`config.mk`:
```
export PLATFORM = asap7
export DESIGN_NAME = instr_fetch
export DESIGN_NICKNAME = d
export VERILOG_FILES = /design/src/rtl/instr_fetch.sv
export SDC_FILE = /design/constraint.sdc
export NUM_CORES = 1
export LEC_CHECK = 0
export ABC_AREA = 1
export BUFFER_PORTS_ARGS = -buffer_cell BUFx2_ASAP7_75t_R
export CORE_MARGIN = 1
export CORE_UTILIZATION = 50
export CORNER = TC
export DETAILED_ROUTE_END_ITERATION = 10
export PLACE_DENSITY = 0.77
export REMOVE_ABC_BUFFERS = 1
export SLEW_MARGIN = 20
export SYNTH_ARGS = -nofsm -noshare
export SYNTH_HDL_FRONTEND = slang
export SYNTH_SLANG_ARGS = --single-unit
```
`constraint.sdc`:
```
# times in ps, capacitances in fF
create_clock -name clk -period 430 [get_ports clk]
set_input_delay 0 -clock clk [delete_from_list [all_inputs] [get_ports clk]]
set_output_delay 0 -clock clk [all_outputs]
set_load 1 [all_outputs]
```
`src/rtl/instr_fetch.sv`:
```
// instr_fetch: fetch PC, one-cycle synchronous instruction memory interface,
// same-cycle branch predictor lookup, and a small FIFO feeding decode.
module instr_fetch #(
    parameter int               WIDTH    = 31,
    parameter int               INDEX    = 7,
    parameter int               DEPTH    = 4,
    parameter logic [WIDTH:0]   RESET_PC = '0
) (
    input  logic             clk,
    input  logic             globalResetN,
    input  logic             commitRedirect,
    input  logic [WIDTH:0]   commitTarget,
    input  logic             earlyMisdirect,
    input  logic             freeze,
    input  logic             predTaken,
    input  logic [WIDTH:0]   predTarget,
    input  logic [INDEX:0]   predGHRIndex,
    input  logic [1:0]       predPHTState,
    input  logic [WIDTH:0]   imemData,
    output logic [WIDTH:0]   imemAddr,
    output logic             imemRead,
    output logic [WIDTH:0]   instruction,
    output logic [WIDTH:0]   instrPC,
    output logic [WIDTH:0]   predictedPCF,
    output logic [INDEX:0]   GHRIndex,
    output logic [1:0]       PHTState,
    output logic             redirect,
    output logic             fetchValid
);

    localparam int PTRW = (DEPTH > 1) ? $clog2(DEPTH) : 1;
    localparam int CNTW = $clog2(DEPTH + 1);

    localparam logic [WIDTH:0] PC_STEP = (WIDTH + 1)'(4);
    localparam logic [WIDTH:0] NOP     = (WIDTH + 1)'(32'h0000_0013);

    // Prediction metadata carried along with every fetched word
    typedef struct packed {
        logic [WIDTH:0] pc;
        logic           taken;
        logic [WIDTH:0] target;
        logic [INDEX:0] ghr;
        logic [1:0]     pht;
    } meta_t;

    typedef struct packed {
        logic [WIDTH:0] word;
        meta_t          meta;
    } entry_t;

    logic [WIDTH:0]  fpc_q, fpc_d;
    logic            slotValid_q, slotValid_d;
    meta_t           slotMeta_q, slotMeta_d;
    logic [PTRW-1:0] wrPtr_q, wrPtr_d;
    logic [PTRW-1:0] rdPtr_q, rdPtr_d;
    logic [CNTW-1:0] count_q, count_d;
    entry_t          fifoMem_q [DEPTH];

    entry_t          headEntry;
    entry_t          newEntry;
    logic [CNTW:0]   occupancy;
    logic            emFlush;
    logic            flush;
    logic            issue;
    logic            push;
    logic            pop;

    // Cycle decisions: flush sources, issue gating on total occupancy, FIFO push/pop
    always_comb begin
        headEntry  = fifoMem_q[rdPtr_q];
        fetchValid = (count_q != '0);
        emFlush    = earlyMisdirect & fetchValid;
        flush      = commitRedirect | emFlush;
        occupancy  = {1'b0, count_q} + {{CNTW{1'b0}}, slotValid_q};
        issue      = globalResetN & ~flush & (occupancy < (CNTW + 1)'(DEPTH));
        push       = slotValid_q & ~flush;
        pop        = fetchValid & ~freeze & ~flush;
        newEntry   = '{word: imemData, meta: slotMeta_q};
        imemRead   = issue;
        imemAddr   = fpc_q;
    end

    // Next-state for fetch PC, in-flight slot and FIFO pointers
    always_comb begin
        fpc_d       = fpc_q;
        slotValid_d = issue;
        slotMeta_d  = slotMeta_q;
        wrPtr_d     = wrPtr_q;
        rdPtr_d     = rdPtr_q;
        count_d     = count_q;

        if (commitRedirect) begin
            fpc_d = commitTarget;
        end else if (emFlush) begin
            fpc_d = headEntry.meta.pc + PC_STEP;
        end else if (issue) begin
            fpc_d = predTaken ? predTarget : fpc_q + PC_STEP;
        end

        if (issue) begin
            slotMeta_d = '{pc: fpc_q, taken: predTaken, target: predTarget,
                           ghr: predGHRIndex, pht: predPHTState};
        end

        if (flush) begin
            wrPtr_d = '0;
            rdPtr_d = '0;
            count_d = '0;
        end else begin
            if (push) begin
                wrPtr_d = wrPtr_q + PTRW'(1);
            end
            if (pop) begin
                rdPtr_d = rdPtr_q + PTRW'(1);
            end
            case ({push, pop})
                2'b10:   count_d = count_q + CNTW'(1);
                2'b01:   count_d = count_q - CNTW'(1);
                default: count_d = count_q;
            endcase
        end
    end

    // Control state register with synchronous active-low reset
    always_ff @(posedge clk) begin
        if (!globalResetN) begin
            fpc_q       <= RESET_PC;
            slotValid_q <= 1'b0;
            slotMeta_q  <= '0;
            wrPtr_q     <= '0;
            rdPtr_q     <= '0;
            count_q     <= '0;
        end else begin
            fpc_q       <= fpc_d;
            slotValid_q <= slotValid_d;
            slotMeta_q  <= slotMeta_d;
            wrPtr_q     <= wrPtr_d;
            rdPtr_q     <= rdPtr_d;
            count_q     <= count_d;
        end
    end

    // FIFO storage; contents need no reset because count gates visibility
    always_ff @(posedge clk) begin
        if (globalResetN && push) begin
            fifoMem_q[wrPtr_q] <= newEntry;
        end
    end

    // Head fields presented to decode, with a NOP bubble when empty
    always_comb begin
        instruction  = NOP;
        instrPC      = '0;
        predictedPCF = '0;
        GHRIndex     = '0;
        PHTState     = '0;
        redirect     = 1'b0;
        if (fetchValid) begin
            instruction  = headEntry.word;
            instrPC      = headEntry.meta.pc;
            predictedPCF = headEntry.meta.taken ? headEntry.meta.target
                                                : headEntry.meta.pc + PC_STEP;
            GHRIndex     = headEntry.meta.ghr;
            PHTState     = headEntry.meta.pht;
            redirect     = headEntry.meta.taken;
        end
    end

endmodule
```
# Word-level counts from Yosys, hierarchy flattened
# Memories as Yosys holds them, arrays and structs flattened. A register that Yosys moved wholly into a read port is not among the register bits.
# Cells that the tools add are included.
op_classes:
  addsub: 7
  n_lt_le_gt_ge: 1
  eq_ne: 2
  n_mux: 16
  bitwise_logic: 10
  reduce_logical: 5
op_table:
  columns: ["cell", "count"]
  rows:
  - ["$mux W32", 8]
  - ["$add A32 B3 Y32 const B", 2]
  - ["$mux W8", 1]
  - ["$and A1 B1 Y1", 6]
  - ["$mux W2", 3]
  - ["$pmux W3 S2", 1]
  - ["$reduce_bool A3 Y1", 2]
  - ["$add A2 B1 Y2 const B", 2]
  - ["$add A3 B1 Y4", 1]
  - ["$lt A4 B3 Y1 const B", 1]
  - ["$add A3 B1 Y3 const B", 1]
  - ["$mux W1", 3]
  - ["$not A1 Y1", 3]
  - ["$sub A3 B1 Y3 const B", 1]
  - ["$eq A2 B1 Y1 const B", 1]
  - ["$eq A2 B2 Y1 const B", 1]
  - ["$reduce_bool A2 Y1", 1]
  - ["$reduce_or A2 Y1", 1]
  - ["$logic_and A1 B1 Y1", 1]
  - ["$or A1 B1 Y1", 1]
word_totals:
  ff_bits: 115
  mem_bits_rw: 428
  inputBits: 112
  output_inout_bits: 141
  word_cells: 52
  n_memories: 1
mem_list:
  columns: ["memory", "words", "word_bits", "read_ports", "rd_ports_with_merged_regs", "write_ports", "line_no", "text"]
  rows:
  - ["fifoMem_q", 4, 107, 1, 1, 1, "57", "entry_t fifoMem_q [DEPTH];"]

# Longest topological paths before layout
# Gate-level depths: netlist (run 1).
logic_depth:
  word_depth: 9
  ltp_mapped: 15
  mapped_depth_nobuf: 12

# Worst setup path after synthesis (run 1)
# OpenSTA, ideal clock, no wires.
synth_timing:
  path_type: "register to register"
  from: "register (tool-made name)"
  to: "register fpc_q[25] (netlist: imemAddr[25])"
  setup_time_ps: 17.4
  t_arrival_ps: 327.9
  required_ps: 412.6
  path_slack_ps: 84.7
  stages_incl_launch_ff: 14
  n_path_buf: 2
  period_less_slack_ps: 345.3
  cell_sequence: "DFFHQNx1 > BUFx12f > INVx5 > BUFx12f > OAI21x1 > OAI22x1 > NOR2x2 > NAND2x2 > NOR2x2 > NAND2x2 > NOR2x2 > XOR2x2 > NOR2x1 > OA21x2"
synth_rtl:
  columns: ["item", "line_no", "text"]
  rows:
  - ["end signal: assignment", "134", "fpc_q <= fpc_d;"]
  - ["end: declaration", "51", "logic [WIDTH:0] fpc_q, fpc_d;"]

==> impl_results.md, run 1 <==
- Drt wl/cell: 2.52 µm
- Clock power share: 0.305
- Clock buffer count from CTS: 30
- Row count: 104
- WP buf/inv: 4
- Post-detailed-route count of antenna-violating nets: 0
- Largest net degree at the start of global routing: 79
- Max-Cap Viols: 0
- LEAKAGE: 474 nW
- Post-DP HPWL: 6790 µm
- Grt peak-use layer: M2
- Type of origin of the critical path: flip-flop
- Area occupied by multi-input gates: 215 µm²
- Die W: 30.2 µm
- Reg power frac: 0.465
- Crit path cell chain: BUFx6f > BUFx12f > BUFx16f > OAI21x1 > NOR2x1 > NOR2x2 > NAND2x2 > NOR2x1 > AND2x2 > NAND2x2 > NOR2x1 > OR3x1 > NAND2x1 > BUFx2
- Die area: 913 µm²
- Crit path required time: 430 ps
- Critical path class: flip-flop to primary output
- Setup ws final: -76.7 ps
- M3 usage: 0.281
- Total Power: 3.88 mW
- Status: finished with violations
- CP Max Fanout: 35
- CP max-delay cell: DFFHQNx3
- Total track usage: 0.137
- Global-route wire length before repair: 16100 µm
- Drt total wl: 10800 µm
- Avg Cell Area, Syn: 0.126 µm²
- Seq/Total Area, Yosys: 0.399
- Placeable Area: 792 µm²
- Antenna diode count: 0
- Most common cell on crit path: NOR2x1
- Skew final: 13.3 ps
- Psw: 1.07 mW
- Min Tclk post-route: 507 ps
- Ys async rst share: 0
- Final Slew Violations: 0
- Warning count from the yosys run: 1
- Grt total ovfl: 0
- IO Port Bufs: 252
- Final setup fails: 37
- Chip height: 30.2 µm
- Vias in the first global route: 28900
- Net Sw Frac: 0.277
- Length of the first detailed-routing pass in iterations: 4
- Failing checks: setup timing
- Top_reg_cell synth: DFFHQNx1
- Clock latency on the worst-skew pair: 106 ps
- Layout cell share with drive strength beyond 1: 0.357
- Via density: 7.52
- Logic pwr share: 0.230
- Clock root buffer: BUFx8
- Worst hold margin: 3.65 ps
- PD cells: 7960 mW/mm²
- Final Hold Fails: 0
- Nets@finish: 4098
- Crit share post-route: 1.18
- Sink Count: 545
- I/O pin count: 253
- TritonCTS clock tree: done
- Mapped Area: 398 µm²
- Hold crit path type: primary input to flip-flop
- FF+latch area: 159 µm²
- Highest clock rate: 1970 MHz
- CP arrival: 507 ps
- Clock transition at the registers of the reported paths: 21 ps
- DRC violations left: 0
- Worst-margin pin slew: 241 ps
- Synth Instances: 3154
- Area leader, netlist: DFFHQNx1
- GRT M2 Usage: 0.328
- Pint: 2.81 mW
- Synth top area cells: DFFHQNx1 40%, AO21x1 16%, NOR2x1 15%, OA21x2 5.1%, OAI21x1 3.4%
- Global Route M4 Usage: 0.0315
- RSZ-0062 raised after global routing: yes
- Yosys top cell area share: 0.399
- Slew margin rel.: 0.246
- Layout fillers: 3876
- CP max stage delay: 69 ps
- Total vias in the final route: 32100
- CTS Buffer Depth: 3
- Place WS: 19.5 ps
- Cell variety after synth: 37
- Placer Congestion: 0.610
- Yosys reg bits: 545
- Area Growth Syn to Fin: 22.4%
- Worst VDD drop: 4.14 mV
- Initial Util: 0.503
- Delay-heaviest family, CP: simple AND/OR/NAND/NOR gates
- DRT iter0 DRCs: 622
- Total negative slack: -1840 ps
- CTS H-tree lvls: 1
- Crit end category: primary output
-- state kept, by name, indices dropped and copies added, names as in the netlist, named ones only --
signal	flops
count_q	3
fifoMem_q	428
imemAddr	32
newEntry	75
rdPtr_q	2
slotValid_q	1
wrPtr_q	2
-- metrics by stage --
stage / utilization / cells / cell area [µm²]
after CTS: 0.609 / 4244 / 482
after floorplan: - / 2926 / 378
after global routing: 0.616 / 4271 / 487
after global placement: 0.525 / 3533 / 415
after detailed placement: 0.525 / 3533 / 415
final: 0.616 / 4271 / 487
-- layout by cell type (no fill, tap or decap), drive strengths merged, types with 25 or more instances in the layout --
master | Yosys | layout
AOI21 | 116 | 116
NOR2 | 708 | 708
OAI21 | 117 | 117
BUF | 228 | 1066
AND2 | 28 | 28
XOR2 | 25 | 25
OA21 | 200 | 200
DFFHQN | 545 | 545
AND3 | 27 | 27
INV | 154 | 171
OAI22 | 25 | 25
NAND2 | 159 | 159
AO21 | 730 | 730
-- layer usage --
layer / vias to the layer above / routed length, µm
M1: 12200 / -
M2: 17200 / 3750
M3: 2449 / 5210
M4: 271 / 1490
M5: 6 / 326
M6: 0 / 6
M7: - / 0
-- final timing paths --
kind | from | to | slack (ps) | cells after the start
worst max register to register | flip-flop | imemAddr[31]$_SDFFE_PN0P_ | -11 | 17
worst max-delay path | flip-flop | predictedPCF[30] | -77 | 14
worst min register to register | rdPtr_q[1]$_SDFFE_PP0P_ | flip-flop | 63 | 1
worst min-delay path | commitTarget[30] | imemAddr[30]$_SDFFE_PN0P_ | 4 | 8
-- cell families after synthesis --
logic type | after synthesis | share of synthesized area
xor gates and xnor gates | 26 | 0.0105
AOI/OAI and AO/OA | 1238 | 0.305
buffers and inverters | 382 | 0.0667
and+or+nand+nor | 963 | 0.218
DFF | 545 | 0.399
-- power groups by stage --
stage | clock network [mW] | logic (mW) | registers, mW
CTS | 1.19 | 0.859 | 1.81
finish | 1.18 | 0.891 | 1.81
global route | 1.22 | 0.924 | 1.81
detailed placement | 0 | 0.716 | 1.86
floorplan | 0 | 0.582 | 1.85
global placement | 0 | 0.713 | 1.86
-- layout make-up --
| type | instances | area share |
|---|---|---|
| multi-input combinational | 2227 | 0.442 |
| sequential | 545 | 0.326 |
| timing repair buffer | 1023 | 0.173 |
| clock buffer | 43 | 0.0256 |
| tap | 261 | 0.0156 |
| inverter | 154 | 0.0144 |
| clock inverter | 13 | 0.00266 |
| timing repair inverter | 5 | 0.00114 |
-- cells in the mapped netlist (6+ instances only) --
cell type,number
OAI21x1,117
BUFx3,32
XOR2x2,25
NAND2x1,146
AO21x1,730
NOR2x1,695
AO32x1,24
DFFHQNx1,545
BUFx12f,8
OAI22x1,25
AND2x2,28
BUFx2,173
AO22x1,11
NAND2x2,13
AOI21x1,116
AND3x1,26
NAND3x1,12
NOR2x2,13
OA21x2,200
BUFx6f,14
INVx1,150
OR2x2,6
OR3x1,16
-- what timing repair did --
item | in CTS | in global routing
pin swaps | 48 | 55
cloned | 9 | 1
hold buffers | 578 | 0
setup endpoints to repair | 60 | 178
setup buffers | 68 | 26
endpoints found under the hold margin | 221 | 0
gates resized for setup | 74 | 57
-- worst register-to-register path: stages (launching register included) --
cell and delay (ps):
DFFHQNx3 75, BUFx6f 28, BUFx12f 22, BUFx16f 33
OAI21x1 34, NOR2x1 24, NOR2x2 19, NAND2x1 13
NOR2x1 25, NAND2x2 21, NOR2x1 19, NAND3x1 16
BUFx3 22, AOI21x1 14, OAI21x1 12, BUFx3 19
AOI21x1 11, BUFx3 21
Power figures use the tool's default switching activity.
==> run 2: changes to the inputs <==
==> constraint.sdc (replaced) <==
# times in ps, capacitances in fF
create_clock -name clk -period 430 [get_ports clk]
set_input_delay 43 -clock clk [delete_from_list [all_inputs] [get_ports clk]]
set_output_delay 43 -clock clk [all_outputs]
set_load 1 [all_outputs]
==> impl_results.md, run 2 (same netlist as run 1, synthesis figures left out) <==
- Status: finished with violations
- Failing checks: setup timing
- Type of origin of the critical path: flip-flop
- IO Port Bufs: 252
- Clock latency on the worst-skew pair: 108 ps
- Commonest non-fill, non-tap cell in the layout: AO21x1
- Hold crit path type: primary input to flip-flop
- Nets@finish: 3918
- Area occupied by multi-input gates: 216 µm²
- DRT iter0 DRCs: 623
- Antenna diode count: 0
- Global-route wire length before repair: 15500 µm
- Layout cell share with drive strength beyond 1: 0.330
- Worst VDD drop: 4.36 mV
- Via density: 7.62
- Drt total wl: 10600 µm
- Highest clock rate: 1830 MHz
- Total track usage: 0.133
- Clock root buffer: BUFx8
- Min Tclk post-route: 546 ps
- Row count: 104
- Largest net degree at the start of global routing: 65
- Non-Filler Instances: 4090
- FF+latch area: 159 µm²
- Length of the first detailed-routing pass in iterations: 4
- Worst-margin pin slew: 158 ps
- Post-Place Cell Area: 424 µm²
- CTS H-tree lvls: 1
- Grt total ovfl: 0
- Max FFs per register: 428
- Final setup fails: 61
- CP Max Fanout: 6
- Clock buffer count from CTS: 31
- Die area: 913 µm²
- Placed Cells incl. Taps: 3628
- Initial Util: 0.503
- CTS Buffer Depth: 3
- Crit path required time: 387 ps
- Chip height: 30.2 µm
- Vias in the first global route: 27200
- Crit end category: primary output
- Commonest non-fill, non-tap cells in the layout: 728 x AO21x1, 655 x NOR2x1, 543 x DFFHQNx1
- Final Slew Violations: 0
- LEAKAGE: 490 nW
- PD cells: 8010 mW/mm²
- Setup ws final: -116 ps
- Total vias in the final route: 31200
- Post-DP HPWL: 6870 µm
- Placeable Area: 792 µm²
- M2 wire length: 3780 µm
- Area Growth Syn to Fin: 21.0%
- Final Cell Area: 482 µm²
- Layout fillers: 3926
- Reg-to-reg setup timing slack: 11 ps
- Register with the most flip-flops: fifoMem_q
- Worst hold margin: 3.05 ps
- Sink Count: 545
- TritonCTS clock tree: done
- Die W: 30.2 µm
- Final Hold Fails: 0
- Final Util: 0.609
- Skew final: 15.3 ps
- Drt wl/cell: 2.60 µm
- M3 Wirelength: 5150 µm
- CP arrival: 503 ps
- Max-Cap Viols: 0
- Crit share post-route: 1.27
- DRC violations left: 0
- RSZ-0062 raised after global routing: yes
- Critical path class: flip-flop to primary output
- M4 wire length: 1470 µm
- Slew margin rel.: 0.505
- Clock transition at the registers of the reported paths: 18 ps
- I/O pin count: 253
- Placer Congestion: 0.603
- Post-detailed-route count of antenna-violating nets: 0
[run 2: cell count changes in the layout (fill, tap and decap cells not counted), sizes merged]
cell     delta
CKINVDC     +1
INV        -11
BUF       -171
[run 2: layout make-up]
class,count,area share
flip-flops and latches,545,0.330
clock buffers,50,0.0259
clock inverters,6,0.00254
repair buffers,845,0.162
multi-input cells,2227,0.448
repair inverters,2,0.000484
well taps,261,0.0158
inverters,154,0.0146
[run 2: final timing paths]
kind | start | endpoint | cells after the start
worst max-delay path | flip-flop | predictedPCF[13] | 14
worst min-delay path | predTarget[26] | imemAddr[26]$_SDFFE_PN0P_ | 6
worst max register to register | count_q[2]$_SDFFE_PP0P_ | fifoMem_q[3][83]$_DFFE_PP_ | 12
worst min register to register | rdPtr_q[1]$_SDFFE_PP0P_ | flip-flop | 1
[run 2: worst max-delay path, cell delays in order (launching register included)]
cell	delay (ps)
DFFHQNx3	80
BUFx12f	30
INVx11	11
BUFx12f	23
NOR2x2	13
NOR2x1	17
NOR2x1	24
NAND2x1	26
NOR2x1	20
NAND2x2	20
NOR2x2	18
XOR2x2	42
NOR2x1	12
AO21x1	28
BUFx3	21
[run 2: metrics by stage]
step,setup WS [ps],power (mW),setup TNS [ps]
6_report,-116,3.86,-3177
5_1_grt,-128,3.94,-4230
4_1_cts,-109,3.82,-3147
3_5_place_dp,-1.24,2.62,-1.24
3_3_place_gp,-0.922,2.61,-0.922
2_1_floorplan,-1100,2.43,-483207
[run 2: where the power goes]
| part | total [mW] | internal, mW | leakage, nW | switching [mW] |
|---|---|---|---|---|
| Clock | 1.17 | 0.614 | 20.3 | 0.555 |
| Sequential | 1.81 | 1.71 | 119 | 0.101 |
| Combinational | 0.881 | 0.466 | 350 | 0.414 |
[run 2: timing repair]
action	4_1_cts	5_1_grt
pin swaps	48	111
endpoints found under the hold margin	209	3
gates cloned	16	8
endpoints found under the setup margin	82	103
hold buffers	319	3
setup buffers	29	41
gates resized for setup	154	160
[run 2: metal layers]
layer / part of all wire / vias to the layer above / global-route usage
M4: 0.14 / 218 / 0.0281
M3: 0.48 / 2304 / 0.272
M5: 0.021 / 4 / 0.0197
M6: 0.00019 / 2 / 0
M1: - / 11800 / -
M2: 0.36 / 16800 / 0.327
M7: 0.00028 / - / 0
